===== config.mk =====
export PLATFORM = ihp-sg13g2
export DESIGN_NAME = fetch_pc_unit_flat
export DESIGN_NICKNAME = d
export VERILOG_FILES = /design/src/rtl/fetch_pc_unit_pkg.sv /design/src/rtl/fetch_pc_unit_if.sv /design/src/rtl/fetch_pc_unit_branch_lut.sv /design/src/rtl/fetch_pc_unit.sv /design/src/flat_wrapper.sv
export SDC_FILE = /design/constraint.sdc
export NUM_CORES = 1
export LEC_CHECK = 0
export BUFFER_PORTS_ARGS = -buffer_cell sg13g2_buf_1
export CAP_MARGIN = 20
export CELL_PAD_IN_SITES_DETAIL_PLACEMENT = 1
export CELL_PAD_IN_SITES_GLOBAL_PLACEMENT = 1
export CORE_MARGIN = 18
export CORE_UTILIZATION = 39
export CTS_CLUSTER_SIZE = 4
export DETAILED_ROUTE_END_ITERATION = 12
export HOLD_SLACK_MARGIN = 0.03
export PLACE_DENSITY_LB_ADDON = 0.05
export SYNTH_ARGS = -nofsm -noshare
export SYNTH_HDL_FRONTEND = slang
export SYNTH_SLANG_ARGS = --single-unit

===== constraint.sdc =====
create_clock -name CLK -period 2.4 [get_ports CLK]
set_input_delay 0.36 -clock CLK [delete_from_list [all_inputs] [get_ports CLK]]
set_output_delay 0.36 -clock CLK [all_outputs]
set_load 0.02 [all_outputs]

===== src/rtl/fetch_pc_unit_pkg.sv =====
// Shared opcode, state and sizing definitions for the fetch/PC stage.
// Optional CYCLE_COUNT_EN build adds a RUN-cycle counter in the top.
package fetch_pc_unit_pkg;

    localparam int PC_W_DEF = 10;

    localparam logic [2:0] OP_STP  = 3'b000;
    localparam logic [2:0] OP_SHF  = 3'b001;
    localparam logic [2:0] OP_BNEG = 3'b010;
    localparam logic [2:0] OP_NOR  = 3'b011;
    localparam logic [2:0] OP_ADD  = 3'b100;
    localparam logic [2:0] OP_ADDI = 3'b101;
    localparam logic [2:0] OP_ST   = 3'b110;
    localparam logic [2:0] OP_LD   = 3'b111;

    typedef enum logic [1:0] {
        IDLE,
        RUN,
        DONE
    } fetch_state_t;

endpackage


===== src/rtl/fetch_pc_unit_if.sv =====
// Harness/ROM/ALU side bundle of the fetch stage.
// master = harness side, slave = fetch_pc_unit.
interface fetch_pc_unit_if
    import fetch_pc_unit_pkg::*;
#(
    parameter int PC_W = PC_W_DEF
);
    logic            Req;
    logic [8:0]      Instr;
    logic            Zero;
    logic            Stall;
    logic [PC_W-1:0] PC;
    logic            Running;
    logic            Ack;
    logic [15:0]     Cycle_cnt;

    modport master (
        output Req, Instr, Zero, Stall,
        input  PC, Running, Ack, Cycle_cnt
    );

    modport slave (
        input  Req, Instr, Zero, Stall,
        output PC, Running, Ack, Cycle_cnt
    );
endinterface


===== src/rtl/fetch_pc_unit_branch_lut.sv =====
// Absolute branch-target table for bneg; regenerated per program.
// Unlisted indices resolve to address 0.
module fetch_pc_unit_branch_lut
    import fetch_pc_unit_pkg::*;
#(
    parameter int PC_W      = PC_W_DEF,
    parameter int LUT_IDX_W = 5
) (
    input  logic [LUT_IDX_W-1:0] idx,
    output logic [PC_W-1:0]      target
);
    always_comb begin
        target = '0;
        case (int'(idx))
            1:       target = PC_W'(12);
            3:       target = PC_W'(40);
            4:       target = PC_W'(5);
            7:       target = PC_W'(100);
            default: target = '0;
        endcase
    end
endmodule


===== src/rtl/fetch_pc_unit.sv =====
// Fetch/PC stage: PC sequencing, bneg resolution, stp halt, Req/Ack.
// Define CYCLE_COUNT_EN to build the saturating RUN-cycle counter.
module fetch_pc_unit
    import fetch_pc_unit_pkg::*;
#(
    parameter int              PC_W       = PC_W_DEF,
    parameter logic [PC_W-1:0] START_ADDR = '0,
    parameter int              LUT_IDX_W  = 5
) (
    input  logic          CLK,
    input  logic          Reset,
    fetch_pc_unit_if.slave bus
);
    fetch_state_t    state;
    logic [PC_W-1:0] pc;
    logic [PC_W-1:0] lut_target;
    logic            running;
    logic            ack;
    logic [2:0]      opcode;
    logic            is_stp;
    logic            take_branch;

    assign opcode      = bus.Instr[8:6];
    assign is_stp      = (opcode == OP_STP);
    assign take_branch = (opcode == OP_BNEG) && bus.Zero;

    fetch_pc_unit_branch_lut #(
        .PC_W      (PC_W),
        .LUT_IDX_W (LUT_IDX_W)
    ) u_lut (
        .idx    (bus.Instr[LUT_IDX_W-1:0]),
        .target (lut_target)
    );

    always_ff @(posedge CLK) begin
        if (Reset) begin
            state   <= IDLE;
            pc      <= '0;
            running <= 1'b0;
            ack     <= 1'b0;
        end else begin
            unique case (state)
                IDLE: begin
                    if (bus.Req) begin
                        state   <= RUN;
                        pc      <= START_ADDR;
                        running <= 1'b1;
                    end
                end
                RUN: begin
                    // Stall freezes everything, including halt/branch decode
                    if (!bus.Stall) begin
                        unique case (1'b1)
                            is_stp: begin
                                state   <= DONE;
                                running <= 1'b0;
                                ack     <= 1'b1;
                            end
                            take_branch: pc <= lut_target;
                            default:     pc <= pc + 1'b1;
                        endcase
                    end
                end
                DONE: begin
                    if (bus.Req) begin
                        state   <= RUN;
                        pc      <= START_ADDR;
                        running <= 1'b1;
                        ack     <= 1'b0;
                    end
                end
                default: begin
                    state   <= IDLE;
                    running <= 1'b0;
                    ack     <= 1'b0;
                end
            endcase
        end
    end

`ifdef CYCLE_COUNT_EN
    logic [15:0] cycle_cnt;

    always_ff @(posedge CLK) begin
        if (Reset) begin
            cycle_cnt <= '0;
        end else if ((state == IDLE || state == DONE) && bus.Req) begin
            cycle_cnt <= '0;
        end else if (state == RUN && cycle_cnt != 16'hFFFF) begin
            cycle_cnt <= cycle_cnt + 16'd1;
        end
    end

    assign bus.Cycle_cnt = cycle_cnt;
`else
    assign bus.Cycle_cnt = '0;
`endif

    assign bus.PC      = pc;
    assign bus.Running = running;
    assign bus.Ack     = ack;
endmodule

===== src/flat_wrapper.sv =====
// flat-port wrapper written by rule: the top's interface ports become plain ports
module fetch_pc_unit_flat import fetch_pc_unit_pkg::*;
#(
    parameter int              PC_W       = PC_W_DEF,
    parameter logic [PC_W-1:0] START_ADDR = '0,
    parameter int              LUT_IDX_W  = 5
)
  (CLK, Reset, bus_Req, bus_Instr, bus_Zero, bus_Stall, bus_PC, bus_Running, bus_Ack, bus_Cycle_cnt);
  fetch_pc_unit_if #(.PC_W(PC_W)) bus_i ();
  input  logic CLK;
  input  logic Reset;
  input wire logic [$bits(bus_i.Req)-1:0] bus_Req;
  input wire logic [$bits(bus_i.Instr)-1:0] bus_Instr;
  input wire logic [$bits(bus_i.Zero)-1:0] bus_Zero;
  input wire logic [$bits(bus_i.Stall)-1:0] bus_Stall;
  output wire logic [$bits(bus_i.PC)-1:0] bus_PC;
  output wire logic [$bits(bus_i.Running)-1:0] bus_Running;
  output wire logic [$bits(bus_i.Ack)-1:0] bus_Ack;
  output wire logic [$bits(bus_i.Cycle_cnt)-1:0] bus_Cycle_cnt;
  assign bus_i.Req = bus_Req;
  assign bus_i.Instr = bus_Instr;
  assign bus_i.Zero = bus_Zero;
  assign bus_i.Stall = bus_Stall;
  assign bus_PC = bus_i.PC;
  assign bus_Running = bus_i.Running;
  assign bus_Ack = bus_i.Ack;
  assign bus_Cycle_cnt = bus_i.Cycle_cnt;
  fetch_pc_unit #(.PC_W(PC_W), .START_ADDR(START_ADDR), .LUT_IDX_W(LUT_IDX_W)) u_core (.CLK(CLK), .Reset(Reset), .bus(bus_i));
endmodule

==> flow_summary.json, run 1 <==
{
  "status": "completed",
  "area_growth_pct": 15.29,
  "grt_setup_unrepaired": "false",
  "wl_per_cell_microns": 22.65,
  "drt-initial-drc-count": 41,
  "drc_errors": 0,
  "first_global_vias": 970,
  "rr_startpoint": "u_core.state[1]",
  "slew_viol_final": 0,
  "cts.root.buffer_cell": "buf_2",
  "rrSetupSlack_ns": 1.14,
  "synth.distinct_cells": 28,
  "seqCellArea_sq_um": 636.9,
  "timing.rr.end": "u_core.bus.PC[7]",
  "use_metal4_pct": 0,
  "grt_max_degree": 9,
  "cts.path.max_buffers": 2,
  "die_w_microns": 102.0,
  "period_minus_slack_ns": 1.328,
  "fmax_mhz": 753.0,
  "gr-total-overflow": 0,
  "clock_sinks": 13,
  "synth_cells": 127,
  "tightest_slew_ns": 0.3255,
  "vias_per_cell": 5.442,
  "antenna_left": 0,
  "holdBufCountCts": 0,
  "io-pin-count": 42,
  "nets": 180,
  "finalHoldViolCount": 0,
  "layout-drive-gt1-share_pct": 3.636,
  "ys_warn_count": 1,
  "place.gp.congestion": 0.5274,
  "diodes": 0,
  "synth_ff_type": "dfrbpq_1",
  "place.detailed.hpwl_mm": 3.120,
  "antenna_found_initial": 0,
  "startpoint_type": "input port",
  "finalPower_w": 0.0004259,
  "nFillCells": 319,
  "cts_made_buffers": 3,
  "use_metal2_pct": 14.47,
  "relSlewSlack_pct": 87.02,
  "clkPwrFrac_pct": 16.9,
  "fin_setup_tns_ns": 0,
  "p_leak_nw": 128.0,
  "finClkSkew_ns": 0.001358,
  "vdd_drop_max_mv": 0.9994,
  "pwr_density_cell_nw_per_um2": 217.7,
  "cts_max_level": 1,
  "grt_util_all_layers_pct": 5.291,
  "crit_type": "input port to flip-flop",
  "ys_ff_latch": 13,
  "dr.pass1.iters": 4,
  "startpoint": "bus_Instr[7]",
  "portBuffers": 24,
  "rr_worst_depth": 6,
  "coreArea_sq_um": 4195,
  "cts_tree": "built",
  "yosysSeqAreaShare_pct": 37.54,
  "die_h_microns": 102.0,
  "pwr-share-seq_pct": 69.9,
  "end_kind": "flip-flop",
  "critPathMaxFanout": 8,
  "netlist_top_cells_area": "dfrbpq_1, o21ai_1, buf_1",
  "cp.required_ns": 2.44,
  "post_cts_resized": 0,
  "synth.avg_cell_area_sq_um": 13.36,
  "yosysTopAreaCellShare_pct": 37.54,
  "synthTopCellsByCount": "buf_1, o21ai_1, dfrbpq_1, a21oi_1, nand2_1",
  "dieArea_sq_um": 10390,
  "synth.most_common_cell": "buf_1",
  "cp.arrival_ns": 1.37,
  "drv_cap": 0,
  "busiest_layer": "Metal2",
  "drv_fanout": 0,
  "swShare_pct": 21.10,
  "p_int_w": 0.0003359,
  "crit_end": "u_core.bus.PC[3]",
  "routed_wl_mm": 3.738,
  "vias": 898,
  "power.switching_w": 0.00008985,
  "grtUsagemetal3_pct": 7.640,
  "grt_pass1_wl_mm": 6.192,
  "rows": 17,
  "clk_pin_slew_ns": 0.08,
  "start_util_pct": 40.44,
  "p_comb_share_pct": 13.2,
  "setup_viol": 0,
  "post-route-period-util_pct": 55.34,
  "multiInputGateArea_sq_um": 847.3,
  "synth_top_area_cell": "dfrbpq_1",
  "postCtsSetupRepairBufs": 0,
  "hp-class": "flip-flop to flip-flop",
  "netlist_area_sq_um": 1696,
  "clk_latency_ns": 0.17,
  "n_tap_cell": 0
}
[cell type report]
| cell class | count | share of cell area [%] |
|---|---|---|
| multi-input combinational | 86 | 43.32 |
| sequential | 13 | 32.56 |
| tie | 29 | 10.76 |
| timing repair buffer | 27 | 10.02 |
| inverter | 6 | 1.670 |
| clock buffer | 3 | 1.391 |
| clock inverter | 1 | 0.2783 |
[flip-flops by register name (all words and copies together), names as in the netlist]
name and flops:
u_core.bus.PC 10, u_core.bus.Ack 1, u_core.bus.Running 1, u_core.state 1
[how the worst min path moves through the flow]
stage | start | end | depth (start not counted)
floorplan | u_core.state[1] | u_core.state[1] | 2
global placement | u_core.bus.Ack | u_core.bus.Ack | 2
detailed placement | u_core.bus.Ack | u_core.bus.Ack | 2
CTS | u_core.bus.Ack | u_core.bus.Ack | 2
global route | u_core.bus.Ack | u_core.bus.Ack | 2
finish | u_core.bus.Ack | u_core.bus.Ack | 2
[placed cells by master, fill, tap and decap left out]
cell,n
inv_1,7
nand4_1,1
xor2_1,1
and2_1,6
buf_2,3
tielo,16
nor3_1,8
a21oi_1,11
dfrbpq_1,13
or3_2,1
a221oi_1,2
nand3_1,4
mux2_1,1
nor4_1,3
nand3b_1,3
tiehi,13
or3_1,2
nor2b_1,3
nor2_1,5
and4_1,4
and2_2,1
nand2b_1,4
and3_1,2
nand2_1,9
o21ai_1,14
buf_1,27
nand2b_2,1
[critical path: stages]
cell      delay, ns
buf_1          0.07
nand2_1        0.05
nor3_1         0.27
buf_1          0.23
and4_1         0.19
o21ai_1        0.07
a221oi_1       0.12
[power by group through the flow]
stage | Clock, W | Combinational [W] | Sequential, W
floorplan | 0 | 0.0000435 | 0.000306
global placement | 0 | 0.0000526 | 0.000304
detailed placement | 0 | 0.0000541 | 0.000304
CTS | 0.0000748 | 0.0000542 | 0.000297
global route | 0.0000812 | 0.0000632 | 0.000297
finish | 0.0000722 | 0.0000561 | 0.000298
[metrics by stage]
step                      hold slack (ns)  worst slack [ns]  area, sq um  instances  util, %
final                              0.3285             1.072         1956        165    46.63
after global routing               0.3512            0.9256         1956        165    46.63
after CTS                          0.3360             1.047         1956        165    46.63
after detailed placement           0.3138            0.8463         1923        161    45.85
after global placement             0.2996            0.8664         1923        161    45.85
after floorplan                    0.2951             1.295         1892        154        -
[per-layer routing]
| metal | part of all wire [%] | routed length [microns] |
|---|---|---|
| Metal5 | 0 | 0 |
| Metal4 | 1.3 | 49 |
| Metal3 | 44 | 1629 |
| Metal2 | 55 | 2059 |
[logic make-up after synthesis]
family	synth area share, %
and+or+nand+nor	32.94
AOI/OAI and AO/OA	15.08
buffers and inverters	11.66
DFF	37.54
other	0.8556
xor gates and xnor gates	0.8556
muxes	1.070
No activity file was read; power rests on OpenSTA's default activity.
==> inputs of run 2 (changes only) <==
--- a/config.mk
+++ b/config.mk
@@ -5,12 +5,14 @@
 export SDC_FILE = /design/constraint.sdc
 export NUM_CORES = 1
 export LEC_CHECK = 0
+export ABC_AREA = 1
 export BUFFER_PORTS_ARGS = -buffer_cell sg13g2_buf_1
 export CAP_MARGIN = 20
 export CELL_PAD_IN_SITES_DETAIL_PLACEMENT = 1
 export CELL_PAD_IN_SITES_GLOBAL_PLACEMENT = 1
+export CORE_ASPECT_RATIO = 1.2
 export CORE_MARGIN = 18
-export CORE_UTILIZATION = 39
+export CORE_UTILIZATION = 31
 export CTS_CLUSTER_SIZE = 4
 export DETAILED_ROUTE_END_ITERATION = 12
 export HOLD_SLACK_MARGIN = 0.03
==> constraint.sdc (replaced) <==
create_clock -name CLK -period 1.1 [get_ports CLK]
set_input_delay 0.165 -clock CLK [delete_from_list [all_inputs] [get_ports CLK]]
set_output_delay 0.165 -clock CLK [all_outputs]
set_load 0.02 [all_outputs]
==> flow_summary.json, run 2 <==
{
  "n_tap_cell": 0,
  "clk_pin_slew_ns": 0.06,
  "crit_type": "flip-flop to flip-flop",
  "layout_common_cells": "buf_1, inv_1, nand2_1, a21oi_1, tielo",
  "synth.avg_cell_area_sq_um": 11.93,
  "cts_max_level": 1,
  "final_core_util_pct": 42.87,
  "place_inst": 182,
  "vdd_drop_max_mv": 3.232,
  "cp.arrival_ns": 1.14,
  "startpoint_type": "flip-flop",
  "cts_tree": "built",
  "synth_ff_type": "dfrbpq_1",
  "drt-initial-drc-count": 44,
  "grt_pass1_wl_mm": 6.148,
  "netlist_top_cells_area": "dfrbpq_1, a21oi_1, nand2_1",
  "pwr-share-seq_pct": 63.3,
  "swShare_pct": 22.32,
  "diodes": 0,
  "drv_fanout": 0,
  "netlist_area_sq_um": 1611,
  "routed_wl_mm": 3.966,
  "p_leak_nw": 159.6,
  "antenna_left": 0,
  "finalPower_w": 0.001047,
  "fmax_mhz": 931.9,
  "finalHoldViolCount": 0,
  "synth_cells": 135,
  "largest_reg_flops": 10,
  "ys_ff_latch": 13,
  "start_util_pct": 32.65,
  "place_area_sq_um": 1960,
  "period_minus_slack_ns": 1.073,
  "clock_sinks": 13,
  "place.detailed.hpwl_mm": 3.280,
  "ys_warn_count": 1,
  "grt_setup_unrepaired": "true",
  "setup_viol": 0,
  "post-route-period-util_pct": 97.56,
  "grt_util_all_layers_pct": 4.906,
  "antenna_found_initial": 0,
  "cts_made_buffers": 3,
  "hp-class": "input port to flip-flop",
  "cp.required_ns": 1.17,
  "layout_commonest_cell": "buf_1",
  "place.gp.congestion": 0.4886,
  "relSlewSlack_pct": 92.81,
  "dr.pass1.iters": 4,
  "die_h_microns": 115.0,
  "critPathMaxFanout": 3,
  "pwr_density_cell_nw_per_um2": 494.9,
  "wl_per_cell_microns": 20.23,
  "dieArea_sq_um": 11710,
  "area_growth_pct": 31.31,
  "clk_latency_ns": 0.18,
  "rows": 20,
  "yosysSeqAreaShare_pct": 39.53,
  "final_cells": 196,
  "cts.path.max_buffers": 2,
  "vias_per_cell": 4.755,
  "slew_viol_final": 0,
  "grt_max_degree": 9,
  "die_w_microns": 101.8,
  "synthTopCellsByCount": "inv_1, nand2_1, a21oi_1, buf_1, dfrbpq_1",
  "p_comb_share_pct": 15.9,
  "first_global_vias": 958,
  "status": "completed",
  "end_kind": "flip-flop",
  "drc_errors": 0,
  "synth_top_area_cell": "dfrbpq_1",
  "layout-drive-gt1-share_pct": 10.20,
  "tightest_slew_ns": 0.1803,
  "portBuffers": 24,
  "yosysTopAreaCellShare_pct": 39.53,
  "drv_cap": 0,
  "p_int_w": 0.0008133,
  "synth.distinct_cells": 21,
  "vias": 932,
  "coreArea_sq_um": 4935,
  "power.switching_w": 0.0002337,
  "gr-total-overflow": 0,
  "finClkSkew_ns": 0.007151,
  "final_area_sq_um": 2116,
  "cts.root.buffer_cell": "buf_4",
  "nets": 211,
  "holdBufCountCts": 0,
  "io-pin-count": 42,
  "clkPwrFrac_pct": 20.8
}
[run 2: changes by cell type after synthesis, sizes merged, moves of 3 or more]
cell | previous run | this run
inv | 6 | 21
nand2 | 9 | 21
o21ai | 14 | 5
and2 | 7 | 0
a21oi | 11 | 17
nand3 | 4 | 9
nor2 | 5 | 10
and4 | 4 | 0
nand3b | 3 | 0
nor4 | 3 | 0
[run 2: worst paths after layout]
kind                         start               end  slack (ns)  cells after the start
setup / recovery  u_core.bus.PC[1]  u_core.bus.PC[9]        0.03                      8
setup reg to reg  u_core.bus.PC[1]  u_core.bus.PC[9]        0.03                      8
hold reg to reg   u_core.bus.PC[7]  u_core.bus.PC[7]        0.32                      2
hold / removal               Reset  u_core.bus.PC[2]        0.21                      4
[run 2: power by group through the flow]
stage | clock network (W) | logic, W | registers (W)
finish | 0.000218 | 0.000167 | 0.000663
global route | 0.000246 | 0.000190 | 0.000662
global placement | 0 | 0.000145 | 0.000675
floorplan | 0 | 0.0000992 | 0.000682
CTS | 0.000228 | 0.000156 | 0.000663
detailed placement | 0 | 0.000148 | 0.000675
[run 2: critical path: stages, from the launching register on]
cell	delay (ns)
dfrbpq_2	0.20
nand2_2	0.06
nor3_2	0.11
nand3_1	0.16
nor2_2	0.09
nand3_1	0.13
nor2b_2	0.09
nand2_2	0.05
nor2b_1	0.07
[run 2: what timing repair did]
item	in CTS	in global routing
resized for setup	0	7
endpoints found under the setup margin	2	10
pin swaps	3	5
endpoints found under the hold margin	0	0
setup buffers	6	4
[run 2: per-layer routing]
layer | wire, microns | GRT usage [%] | vias to the layer above
Metal3 | 1473 | 6.387 | 8
Metal1 | - | - | 516
Metal2 | 2459 | 14.69 | 408
Metal4 | 34 | 0 | 0
Metal5 | 0 | 0 | -
[run 2: cell families after synthesis]
group                  Yosys count  synth area share (%)
buffers and inverters           39                 15.43
AO/OA/AOI/OAI                   22                 12.39
XOR/XNOR                         2                 1.802
other                            2                0.9009
AND/OR/NAND/NOR                 57                 29.95
flip-flops                      13                 39.53
[run 2: stage by stage]
step / setup WS, ns / hold slack (ns) / setup TNS [ns]
final: 0.02688 / 0.2095 / 0
after global placement: 0.04310 / 0.2962 / 0
after detailed placement: 0.007429 / 0.2987 / 0
after global routing: -0.05271 / 0.2340 / -0.1169
after floorplan: 0.01544 / 0.2920 / 0
after CTS: 0.007004 / 0.2121 / 0
[run 2: area by class of cell]
type | instances | area (sq um)
tie | 29 | 210.5
multi-input combinational | 81 | 743.9
inverter | 21 | 117.9
timing repair buffer | 48 | 352.0
clock buffer | 3 | 43.55
sequential | 13 | 642.3
clock inverter | 1 | 5.443
fill | 399 | 2820
